### src/rtl/regfile_wb_arbiter.sv
// Single write-port arbiter for the 32x32 register file: pipeline writeback (A) has
// priority, the multi-cycle unit (B) is buffered and protected by a starvation counter.
module regfile_wb_arbiter #(
    parameter int STARVE_LIMIT = 4,
    parameter int DEPTH        = 2
) (
    input  logic        i_clk,
    input  logic        i_rst,
    input  logic        i_a_we,
    input  logic [4:0]  i_a_waddr,
    input  logic [31:0] i_a_wdata,
    input  logic        i_b_valid,
    input  logic [4:0]  i_b_waddr,
    input  logic [31:0] i_b_wdata,
    output logic        o_b_ready,
    output logic        o_stall,
    output logic        o_we,
    output logic [4:0]  o_waddr,
    output logic [31:0] o_wdata
);
    localparam int PW = $clog2(DEPTH);
    localparam int CW = $clog2(DEPTH + 1);
    localparam int SW = $clog2(STARVE_LIMIT + 1);

    logic [4:0]    fifo_addr [DEPTH];
    logic [31:0]   fifo_data [DEPTH];
    logic [PW-1:0] rd_ptr, wr_ptr;
    logic [CW-1:0] count;
    logic [SW-1:0] starve_cnt, starve_nxt;

    logic a_req, b_pend, force_b, push;
    logic grant_a, grant_b;

    assign a_req   = i_a_we && (i_a_waddr != 5'd0);
    assign b_pend  = (count != '0);
    assign force_b = b_pend && (starve_cnt == SW'(STARVE_LIMIT));

    // Both handshake outputs come from registered state only, so the pipeline can
    // act on them without a combinational path back through its own request.
    assign o_stall   = force_b && !i_rst;
    assign o_b_ready = (count != CW'(DEPTH)) && !i_rst;

    // Writes to r0 complete the handshake but never take a slot.
    assign push = i_b_valid && o_b_ready && (i_b_waddr != 5'd0);

    always_comb begin
        grant_a    = 1'b0;
        grant_b    = 1'b0;
        starve_nxt = '0;
        if (force_b) begin
            grant_b = 1'b1;
        end else if (a_req) begin
            grant_a    = 1'b1;
            starve_nxt = b_pend ? starve_cnt + 1'b1 : '0;
        end else if (b_pend) begin
            grant_b = 1'b1;
        end
    end

    always_ff @(posedge i_clk or posedge i_rst) begin
        if (i_rst) begin
            rd_ptr     <= '0;
            wr_ptr     <= '0;
            count      <= '0;
            starve_cnt <= '0;
            o_we       <= 1'b0;
            o_waddr    <= 5'd0;
            o_wdata    <= 32'd0;
        end else begin
            if (push)
                wr_ptr <= wr_ptr + 1'b1;
            if (grant_b)
                rd_ptr <= rd_ptr + 1'b1;
            if (push && !grant_b)
                count <= count + 1'b1;
            else if (!push && grant_b)
                count <= count - 1'b1;
            starve_cnt <= starve_nxt;
            o_we       <= grant_a || grant_b;
            if (grant_b) begin
                o_waddr <= fifo_addr[rd_ptr];
                o_wdata <= fifo_data[rd_ptr];
            end else if (grant_a) begin
                o_waddr <= i_a_waddr;
                o_wdata <= i_a_wdata;
            end
        end
    end

    // Storage needs no reset: count gates every read.
    always_ff @(posedge i_clk) begin
        if (push) begin
            fifo_addr[wr_ptr] <= i_b_waddr;
            fifo_data[wr_ptr] <= i_b_wdata;
        end
    end

endmodule

### config.mk
export PLATFORM = asap7
export DESIGN_NAME = regfile_wb_arbiter
export DESIGN_NICKNAME = d
export VERILOG_FILES = /design/src/rtl/regfile_wb_arbiter.sv
export SDC_FILE = /design/constraint.sdc
export NUM_CORES = 1
export LEC_CHECK = 0
export BUFFER_PORTS_ARGS = -buffer_cell BUFx3_ASAP7_75t_R
export CORE_MARGIN = 3
export CORE_UTILIZATION = 55
export CORNER = WC
export DETAILED_ROUTE_END_ITERATION = 10
export PLACE_DENSITY_LB_ADDON = 0.25
export SETUP_SLACK_MARGIN = 2.0
export SYNTH_ARGS = -nofsm -noshare
export SYNTH_HDL_FRONTEND = slang
export SYNTH_SLANG_ARGS = --single-unit
### constraint.sdc
# times in ps, capacitances in fF
create_clock -name i_clk -period 1042 [get_ports i_clk]
set_input_delay 156.3 -clock i_clk [delete_from_list [all_inputs] [get_ports i_clk]]
set_output_delay 156.3 -clock i_clk [all_outputs]
set_load 0.5 [all_outputs]
## Word-level counts from Yosys, hierarchy flattened

Memories as Yosys holds them, arrays and structs flattened.
Index checks and enable logic that the tools add are counted.

- Memories kept: 2
- Output and inout port bits: 40
- Word-level logic and storage cells: 49
- Bits in writable memories: 74
- Register bits after elaboration: 45

- $add $sub $neg: 5
- Mux-type cells: 16
- Reduce and logical (&&, ||, !) cells: 17
- Equality and inequality tests: 2

Memories:

| name | depth | width | rd ports | clocked after memory_dff | wr ports | RTL line | source |
|---|---|---|---|---|---|---|---|
| fifo_data | 2 | 32 | 1 | 0 | 1 | 26 | `logic [31:0] fifo_data [DEPTH];` |
| fifo_addr | 2 | 5 | 1 | 0 | 1 | 25 | `logic [4:0] fifo_addr [DEPTH];` |

Operator list:

| operator | number |
|---|---|
| two-way mux 32 bit | 2 |
| two-way mux 5 bit | 2 |
| nonzero test 5 bit | 2 |
| two-way mux 3 bit | 3 |
| logical AND 1 bit | 8 |
| two-way mux 1 bit | 7 |
| nonzero test 2 bit | 3 |
| two-way mux 2 bit | 2 |
| adder 3 x 1 -> 3 bit, second input constant | 1 |
| == test 3 bit, second input constant | 1 |
| zero test 1 bit | 3 |
| adder 1 bit, second input constant | 2 |
| adder 2 x 1 -> 2 bit, second input constant | 1 |
| != test 2 bit, second input constant | 1 |
| subtractor 2 x 1 -> 2 bit, second input constant | 1 |
| logical OR 1 bit | 1 |

## Depth between registers and ports, before layout

Gate-level depths: netlist (run 1).

- Depth after elaboration: 8
- Gate-level depth with buffers: 8

## Least setup slack after synthesis (run 1)

No wires, ideal clock.

- Path type: in2reg
- Start: input port i_rst
- End: memory fifo_data[1][2]
- Path slack: 346.5 ps
- Setup time: 9.3 ps
- Path buffers: 2
- Stages on the path: 7
- Arrival time: 686.2 ps
- Cell sequence: INVx1 > OA211x2 > AND3x1 > BUFx3 > BUFx2 > NOR2x1 > AO21x1

- Word-level cells in the longest chain between the ends: 6

RTL lines:

| what | RTL line | source |
|---|---|---|
| start, declared | 8 | `input logic i_rst,` |
| zero test 1 bit (no source line) | - |  |
| logical AND 1 bit | 41 | `assign o_b_ready = (count != CW'(DEPTH)) && !i_rst;` |
| logical AND 1 bit (2 in series) | 44 | `assign push = i_b_valid && o_b_ready && (i_b_waddr != 5'd0);` |
| two-way mux 1 bit | 92 | `if (push) begin` |
| two-way mux 1 bit (implied by the code) | 94 | `fifo_data[wr_ptr] <= i_b_wdata;` |
| end, declared | 26 |  |

No other way between the ends.

## Final worst setup path (run 1)

- Start: register count[0]
- End: memory fifo_data[1][13]

- Word-level cells in the longest chain between the ends: 6

RTL lines:

| what | RTL line | source |
|---|---|---|
| start, declared | 28 | `logic [CW-1:0] count;` |
| start signal, assigned | 75 | `count <= count + 1'b1;` |
| start signal, assigned | 77 | `count <= count - 1'b1;` |
| != test 2 bit | 41 |  |
| logical AND 1 bit | 41 |  |
| logical AND 1 bit (2 in series) | 44 |  |
| two-way mux 1 bit | 92 |  |
| two-way mux 1 bit (implied by the code) | 94 |  |

No other way between the ends.

==> impl_metrics.toml, run 1 <==
[clock_network]
cts-hold-fix-buffers = 0
cts_tree = "done"
cts_buffers = 17
cts.sink_count = 119
cts.reportedPaths.clkPinSlew_ps = 19
cts_resized = 0
cts_setup_buffers = 0
htree_levels = 4
clk_latency_ps = 120
clk_path_buf_depth = 2
clockRootBuffer = "BUFx4"

[critical_path]
cp-start-kind = "register"
max_stage_delay_ps = 141
cp.required_ps = 1152
end_kind = "register"
setup.worst_path.class = "reg2reg"
slowest_stage = "BUFx2"
path_cells = "INVx1 > OA211x2 > AND3x1 > BUFx2 > NOR2x1 > AO21x1"
critPathArrivalTime_ps = 699
cp_max_fo = 30

[placed_design]
dp.final_hpwl_mm = 1.27
io_buffer_count = 117
placed_area_um2 = 91.2
gp_congestion = 0.547

[status]
status = "finished, final reports clean"

[global_route]
grt_overflow_total = 0
grt_usage = 0.0647
grt_pass1_wl_mm = 2.66
grt_max_degree = 52
grt_pass1_vias = 5149

[pwr]
totalPowerFinal_w = 0.000573
irDropWorstVdd_mv = 2.31
power_density_nw_per_um2 = 5940
p_leak_nw = 1020

[detailed_routing]
via_count = 5457
wirelength_mm = 1.71
drc = 0
ant_nets = 0
drt_pass1_iterations = 4
via_per_inst = 6.42
drt_iter0_drc = 187
wire_per_inst_um = 2.01

[cells_and_area]
design_area_um2 = 96.4
layout-drive-gt1-share = 0.275
n_antenna_cell = 0
layout.nets = 830
area_growth_pct = 21.6

[timing]
fin_crit_ps = 588
worstMarginPinSlew_ps = 254
slew_headroom = 0.208
finClkSkew_ps = 6.63
setup_viol = 0
drv_slew = 0
finalHoldViolations = 0
fmax_ghz = 1.70
period_share = 0.565
fin_setup_tns_ps = 0
rsz0062_at_grt = "false"
timing.hold.ws_ps = 65.3

[floorplanning]
start_util = 0.573
die_x_um = 18.0
die_h_um = 18.0
num_io_pins = 118
die_area_um2 = 324
row_count = 43
core_um2 = 139

[logic_synthesis]
ys_warn_count = 1
synth_seq_area_share = 0.487
syn_inst = 604
netlist_area_um2 = 79.3
avgSynthCellArea_um2 = 0.131
synth-seq-cells = 119
synth_cell_types = 27

[worst_hold_path]
min_path_type = "in2async"

[run]
cap_violations = 0
## state kept, by name (all words and copies together) (netlist names)
register    flops
fifo_addr      10
o_wdata        32
count           2
wr_ptr          1
fifo_data      64
o_we            1
rd_ptr          1
starve_cnt      3
o_waddr         5
## routing by layer
| layer | part of all wire | vias up | GRT usage | wire length, um |
|---|---|---|---|---|
| M4 | 0.12 | 115 | 0.0345 | 207 |
| M2 | 0.35 | 2833 | 0.131 | 602 |
| M1 | - | 2202 | - | - |
| M7 | 0 | - | 0 | 0 |
| M5 | 0.10 | 0 | 0.0452 | 177 |
| M3 | 0.42 | 307 | 0.111 | 723 |
| M6 | 0 | 0 | 0 | 0 |
## cells by family (layout without fill, tap and decap cells)
kind of cell              Yosys count  in the layout  share of synthesized area
AOI/OAI and AO/OA                 120            120                      0.148
buffers and inverters             121            237                     0.0886
other                               1             45                   0.000551
and+or+nand+nor                   238            238                      0.266
xor gates and xnor gates            5              5                     0.0101
DFF                               119            119                      0.487
## cells in the mapped netlist (all sizes together)
master,n,area share
DFFASRHQN,45,0.21
AND5,1,0.0015
AND3,42,0.046
NAND3,1,0.0020
NAND2,38,0.042
NOR2,111,0.12
XOR2,1,0.0020
OR2,2,0.0033
OAI21,1,0.0015
TIEHI,1,0.00055
DFFHQN,74,0.27
AO21,78,0.086
OR3,37,0.041
AND4,1,0.0013
OAI22,1,0.0018
XNOR2,4,0.0081
OR5,2,0.0029
INV,80,0.044
OA21,1,0.0013
BUF,41,0.044
AND2,3,0.0033
OA211,39,0.057
## power by group
group          switching (W)  internal, W  total, W
sequential         0.0000402     0.000199  0.000240
clock              0.0000393    0.0000780  0.000117
combinational      0.0000933     0.000122  0.000216
total               0.000173     0.000399  0.000573
## layout make-up
class                      instances  area, um2
fill                             755       42.1
clock buffer                      31       5.23
timing repair buffer             126       10.9
inverter                          80       3.51
sequential                       119       38.6
tie                               45       1.97
tap                               86       2.51
multi-input combinational        363       33.7
## through the flow
| step | utilization | instances | setup slack, ps |
|---|---|---|---|
| floorplan | - | 648 | 346 |
| global placement | 0.658 | 819 | 369 |
| detailed placement | 0.658 | 819 | 357 |
| CTS | 0.696 | 850 | 455 |
| global route | 0.696 | 850 | 424 |
| finish | 0.696 | 850 | 454 |
## cells in the final DEF (no fill, tap or decap)
cell type / synthesis / final
BUFx3: 6 / 120
NOR2x1: 111 / 111
INVx1: 80 / 79
AO21x1: 78 / 77
DFFHQNx1: 74 / 74
DFFASRHQNx1: 45 / 45
TIEHIx1: 1 / 45
AND3x1: 42 / 42
OA211x2: 39 / 39
NAND2x1: 38 / 38
OR3x1: 36 / 36
BUFx10: 0 / 21
BUFx2: 32 / 12
XNOR2x2: 4 / 4
AND2x2: 3 / 3
OR5x1: 2 / 2
BUFx4f: 0 / 2
AO21x2: 0 / 1
OR2x6: 1 / 1
OAI22x1: 1 / 1
OR2x2: 1 / 1
INVx2: 0 / 1
NAND3x1: 1 / 1
OR3x2: 1 / 1
XOR2x2: 1 / 1
OA21x2: 1 / 1
AND5x1: 1 / 1
OAI21x1: 1 / 1
AND4x1: 1 / 1
BUFx4: 0 / 1
BUFx8: 0 / 1
## final timing paths
path	start	to	slack, ps	cells after the start
worst max-delay path	count[0]	fifo_data[1][13]	454	6
min in group i_clk	i_b_wdata[17]	fifo_data[1][17]	67	2
worst min-delay path	i_rst	starve_cnt[0]	65	2
worst min register to register	fifo_data[1][14]	fifo_data[1][14]	107	2
worst max register to register	count[0]	fifo_data[1][13]	454	6
max in group asynchronous	i_rst	o_wdata[19]	796	3
## critical path, delay by kind of cell (launching register included)
kind	cells	cell delay (ps)
flops	1	112
buf+inv	2	189
compound gates	2	100
simple gates	2	162
Note: power is estimated with default switching activity, not from simulation.
==> run 2: changes to the inputs <==
--- a/config.mk
+++ b/config.mk
@@ -5,9 +5,10 @@
 export SDC_FILE = /design/constraint.sdc
 export NUM_CORES = 1
 export LEC_CHECK = 0
+export ABC_AREA = 1
 export BUFFER_PORTS_ARGS = -buffer_cell BUFx3_ASAP7_75t_R
 export CORE_MARGIN = 3
-export CORE_UTILIZATION = 55
+export CORE_UTILIZATION = 51
 export CORNER = WC
 export DETAILED_ROUTE_END_ITERATION = 10
 export PLACE_DENSITY_LB_ADDON = 0.25
==> constraint.sdc (replaced) <==
# times in ps, capacitances in fF
create_clock -name i_clk -period 510 [get_ports i_clk]
set_input_delay 76.5 -clock i_clk [delete_from_list [all_inputs] [get_ports i_clk]]
set_output_delay 76.5 -clock i_clk [all_outputs]
set_load 0.5 [all_outputs]
==> run 2 against run 1 <==
Sequential cell count unchanged. Critical path type is now reg2out. Clock-buffer cell count down 3. First-iteration DRC count down 33%. Non-clock buffer count up 82. Largest power group is now combinational logic. Critical endpoint is now o_stall. Combinational power increased by 150%. Highest routed layer unchanged. Sequential power is 97% higher. Hold slack worse by 50 ps. Utilization shrank 2.1 points. Design area increased by 11%.
==> impl_metrics.toml, run 2 <==
[critical_path]
path_cells = "NAND2x2 > NAND3x1 > NOR2x1 > BUFx3"
critPathArrivalTime_ps = 401
reg2reg_depth = 6
cp_top_family = "simple AND/OR/NAND/NOR gates"
max_stage_delay_ps = 120
slowest_stage = "DFFASRHQNx1"
r2r_end = "o_wdata[16]"
setup.worst_path.class = "reg2out"
cp_max_fo = 5
rrSetupSlack_ps = 45
path_buf_inv = 1
worstReg2RegStart = "count[0]"
cp-start-kind = "register"
end_kind = "output pin"
cp.required_ps = 434

[pwr]
irDropWorstVdd_mv = 3.50
power_density_nw_per_um2 = 11800
p_leak_nw = 1120

[logic_synthesis]
netlist_area_um2 = 83.5
synth_cell_types = 25
synthFlopType = "DFFHQNx1"
yosysMostFrequentCell = "INVx1"
synth_seq_area_share = 0.462
avgSynthCellArea_um2 = 0.136
yosys-top-cells-count = "84 x INVx1, 76 x NAND2x1, 74 x AO21x1, 74 x DFFHQNx1, 48 x NOR2x1"
ys_top_cells_by_area = "DFFHQNx1 26%, DFFASRHQNx1 20%, NAND2x1 8.0%"
syn_inst = 616
netlist.area_leader.share = 0.258
async_reset_ff_frac = 0.378
synth_top_cell_by_area = "DFFHQNx1"
synth-seq-cells = 119
ys_warn_count = 1

[cells_and_area]
utilization = 0.675
fin_cells = 948
reg_top3 = "fifo_data (64), o_wdata (32), fifo_addr (10)"
layout-drive-gt1-share = 0.339
area_growth_pct = 27.9
regMostFlops = "fifo_data"
final_common_cell = "BUFx3"
largest_reg_flops = 64
final_cell_mix = "124 x BUFx3, 83 x INVx1, 82 x BUFx2"
layout.nets = 921
n_antenna_cell = 0

[timing]
finClkSkew_ps = 7.61
slew_headroom = 0.298
fmax_ghz = 2.09
fin_crit_ps = 478
drv_slew = 0
setup_viol = 0
fin_setup_tns_ps = 0
worstMarginPinSlew_ps = 225
rsz0062_at_grt = "false"
period_share = 0.937
finalHoldViolations = 0

[clock_network]
cts.reportedPaths.clkPinSlew_ps = 21
cts.sink_count = 119
cts_buffers = 17
cts_setup_buffers = 0
htree_levels = 4
clk_path_buf_depth = 2
clk_latency_ps = 121
cts_resized = 0
cts_tree = "done"
clockRootBuffer = "BUFx4"

[placed_design]
place_inst = 841
io_buffer_count = 117
gp_congestion = 0.545
dp.final_hpwl_mm = 1.37

[global_route]
grt_pass1_vias = 5945
grt_pass1_wl_mm = 2.96
grt_overflow_total = 0
grt_max_degree = 51
grt_usage = 0.0656

[floorplanning]
die_area_um2 = 353
row_count = 46
die_x_um = 18.8
num_io_pins = 118
core_um2 = 158
start_util = 0.528
die_h_um = 18.8

[detailed_routing]
wirelength_mm = 1.88
drt_iter0_drc = 126
via_count = 5899
drc = 0
drt_pass1_iterations = 4
wire_per_inst_um = 1.98
via_per_inst = 6.22
ant_nets = 0

[status]
status = "finished, final reports clean"

[worst_hold_path]
hold_end = "o_wdata[5]"
hp-start = "i_a_wdata[5]"
min_path_type = "in2reg"
hold_depth = 4

[run]
cap_violations = 0
==> run 2: changes by cell type after synthesis, sizes merged, moves of 36 or more <==
cell   change
OR3       -37
OA21      +36
NAND2     +39
AOI22     +37
NOR2      -63
AOI21     +42
OA211     -39
==> run 2: report_power, final <==
part / switching [W] / internal [W]
clock network: 0.0000868 / 0.000169
logic: 0.000263 / 0.000269
registers: 0.0000679 / 0.000403
total: 0.000418 / 0.000841
==> run 2: final cells by class <==
type | instances | area [um2]
clock buffer | 28 | 5.32
clock inverter | 4 | 0.292
fill | 803 | 51.5
inverter | 86 | 3.82
multi-input combinational | 366 | 36.9
sequential | 119 | 38.6
tap | 92 | 2.68
tie | 45 | 1.97
timing repair buffer | 208 | 17.2
==> run 2: how the worst max path moves through the flow <==
stage	startpoint	end	slack, ps	cells past startpoint
3_5_place_dp	count[0]	o_waddr[4]	52	7
4_1_cts	count[0]	o_stall	29	4
5_1_grt	count[0]	o_stall	15	4
3_3_place_gp	count[0]	o_wdata[22]	59	6
2_1_floorplan	count[0]	o_wdata[23]	79	7
6_report	count[0]	o_stall	32	4
==> run 2: per-layer routing <==
| metal | vias up | wire [um] | global-route usage |
|---|---|---|---|
| M1 | 2407 | - | - |
| M2 | 3123 | 631 | 0.125 |
| M3 | 287 | 893 | 0.130 |
| M4 | 82 | 202 | 0.0329 |
| M5 | 0 | 149 | 0.0342 |
| M6 | 0 | 0 | 0 |
| M7 | - | 0 | 0 |
==> run 2: logic make-up after synthesis <==
kind of cell,share of synthesized area
simple gates,0.184
buf+inv,0.0956
flops,0.462
compound gates,0.246
other cells,0.000524
xor+xnor,0.0115
==> run 2: per-stage QoR <==
| stage | setup slack, ps | instance area [um2] | hold slack (ps) | total power (W) |
|---|---|---|---|---|
| after floorplan | 79.1 | 85.5 | 80.5 | 0.000901 |
| after global placement | 58.6 | 95.7 | 82.8 | 0.000998 |
| after detailed placement | 52.2 | 95.7 | 83.8 | 0.00101 |
| after CTS | 29.0 | 107 | 12.8 | 0.00127 |
| after global routing | 15.3 | 107 | 8.69 | 0.00131 |
| final | 32.2 | 107 | 15.8 | 0.00126 |
==> run 2: timing repair <==
item,4_1_cts,5_1_grt
setup endpoints to repair,0,0
hold buffers,75,0
endpoints found under the hold margin,84,0
==> run 2: worst min-delay path, stage by stage <==
cell and delay, ps:
BUFx2 23, BUFx3 25, NAND2x1 17, AOI22x1 17
==> run 3: changes to the inputs <==
--- a/config.mk
+++ b/config.mk
@@ -7,7 +7,7 @@
 export LEC_CHECK = 0
 export ABC_AREA = 1
 export BUFFER_PORTS_ARGS = -buffer_cell BUFx3_ASAP7_75t_R
-export CORE_MARGIN = 3
+export CORE_MARGIN = 0.5
 export CORE_UTILIZATION = 51
 export CORNER = WC
 export DETAILED_ROUTE_END_ITERATION = 10
==> run 3 against run 2 <==
Clock-buffer cell count is 3 lower. Clock power down 11%. Fmax shrank 0.54%. Register-to-register slack worse by 7 ps. Critical path depth unchanged. Utilization decreased by 1.7 points. Largest cell class unchanged. Largest power group unchanged.
==> impl_metrics.toml, run 3 (synthesis results as in run 2) <==
[status]
status = "finished, final reports clean"

[clock_network]
cts_buffers = 17
clk_path_buf_depth = 2
clockRootBuffer = "BUFx4"
clk_latency_ps = 121
htree_levels = 4
cts_setup_buffers = 0
cts.reportedPaths.clkPinSlew_ps = 21
cts.sink_count = 119
cts_tree = "done"

[global_route]
grt_pass1_wl_mm = 2.62
grt_overflow_total = 0
grt_max_degree = 51
grt_pass1_vias = 6042
grt_usage = 0.104

[detailed_routing]
drt_iter0_drc = 124
via_per_inst = 6.33
wire_per_inst_um = 1.64
drt_pass1_iterations = 4
ant_nets = 0
drc = 0
wirelength_mm = 1.56
via_count = 6015

[cells_and_area]
fin_cells = 950
regMostFlops = "fifo_data"
area_growth_pct = 27.4
n_antenna_cell = 0
final_common_cell = "BUFx3"
layout.nets = 921
final_cell_mix = "124 x BUFx3, 83 x INVx1, 80 x BUFx2"
nFillCells = 844
multi_input_area_um2 = 36.9
largest_reg_flops = 64
regArea_um2 = 38.6
layout-drive-gt1-share = 0.339
reg_top3 = "fifo_data (64), o_wdata (32), fifo_addr (10)"

[timing]
drv_slew = 0
finClkSkew_ps = 7.24
worstMarginPinSlew_ps = 196
fin_setup_tns_ps = 0
fmax_ghz = 2.08
finalHoldViolations = 0
fin_crit_ps = 480
slew_headroom = 0.387
timing.hold.ws_ps = 15.1
period_share = 0.942
setup_viol = 0
rsz0062_at_grt = "false"

[pwr]
power.switching_w = 0.000414
irDropWorstVdd_mv = 3.36
p_leak_nw = 1110
power_frac_seq = 0.383
p_int_w = 0.000815
clkPwrFrac = 0.185
power_frac_comb = 0.432
totalPowerFinal_w = 0.00123
power_density_nw_per_um2 = 11600
switching_share = 0.337

[critical_path]
cp_max_fo = 5
max_stage_delay_ps = 120
end_kind = "output pin"
cp-start-kind = "register"
cp_top_family = "simple AND/OR/NAND/NOR gates"
critPathArrivalTime_ps = 404
path_buf_inv = 1
path_cells = "NAND2x2 > NAND3x1 > NOR2x1 > BUFx3"
cp.required_ps = 434
slowest_stage = "DFFASRHQNx1"
setup.worst_path.class = "reg2out"

[placed_design]
io_buffer_count = 117
gp_congestion = 0.549
dp.final_hpwl_mm = 1.07
place_inst = 843

[run]
cap_violations = 0

[floorplanning]
die_x_um = 13.8
core_um2 = 162
num_io_pins = 118
row_count = 47
die_h_um = 13.8
start_util = 0.517
die_area_um2 = 190

[worst_hold_path]
min_path_type = "in2reg"
## run 3: cell count changes in the layout (fill, tap and decap cells not counted), sizes merged
cell	previous run	this run
BUF	236	233
INV	90	93
## run 3: layout make-up
type,count,share of cell area
timing repair buffer,208,0.164
tie,45,0.0185
inverter,86,0.0359
multi-input combinational,366,0.347
clock buffer,25,0.0418
tap,94,0.0258
clock inverter,7,0.00480
sequential,119,0.363
## run 3: power groups by stage
stage | registers, W | clock network [W] | logic [W]
floorplan | 0.000470 | 0 | 0.000431
global placement | 0.000477 | 0 | 0.000516
detailed placement | 0.000478 | 0 | 0.000524
CTS | 0.000472 | 0.000230 | 0.000534
global route | 0.000477 | 0.000238 | 0.000563
finish | 0.000471 | 0.000228 | 0.000532
## run 3: worst paths after layout
| kind | start | endpoint | slack (ps) | cells after the start |
|---|---|---|---|---|
| max | count[0] | o_stall | 30 | 4 |
| min | i_a_wdata[4] | o_wdata[4] | 15 | 4 |
| max reg2reg | count[0] | o_wdata[19] | 38 | 7 |
| min reg2reg | o_wdata[30] | o_wdata[30] | 83 | 1 |
| max in group asynchronous | i_rst | o_wdata[15] | 332 | 4 |
| min in group asynchronous | i_rst | starve_cnt[1] | 25 | 3 |
## run 3: worst min-delay path, cell delays in order
cell	delay (ps)
BUFx2	23
BUFx3	25
NAND2x1	17
AOI22x1	16
## run 3: timing repair
action                                 CTS  global route
endpoints found under the hold margin   89             0
hold buffers                            75             0
gates resized for setup                  0             0
## run 3: per-stage QoR
step	util	setup slack, ps	instance area, um2
final	0.658	29.6	106
after floorplan	-	79.1	85.5
after global routing	0.658	17.2	106
after detailed placement	0.593	47.8	96.0
after CTS	0.658	30.3	106
after global placement	0.593	57.7	96.0
## run 3: per-layer routing
metal,global-route usage,up-vias,wire (um)
M5,0.0313,2,48
M1,-,2407,-
M3,0.221,304,804
M6,0,0,0
M7,0,-,0
M4,0.0280,86,102
M2,0.229,3216,599
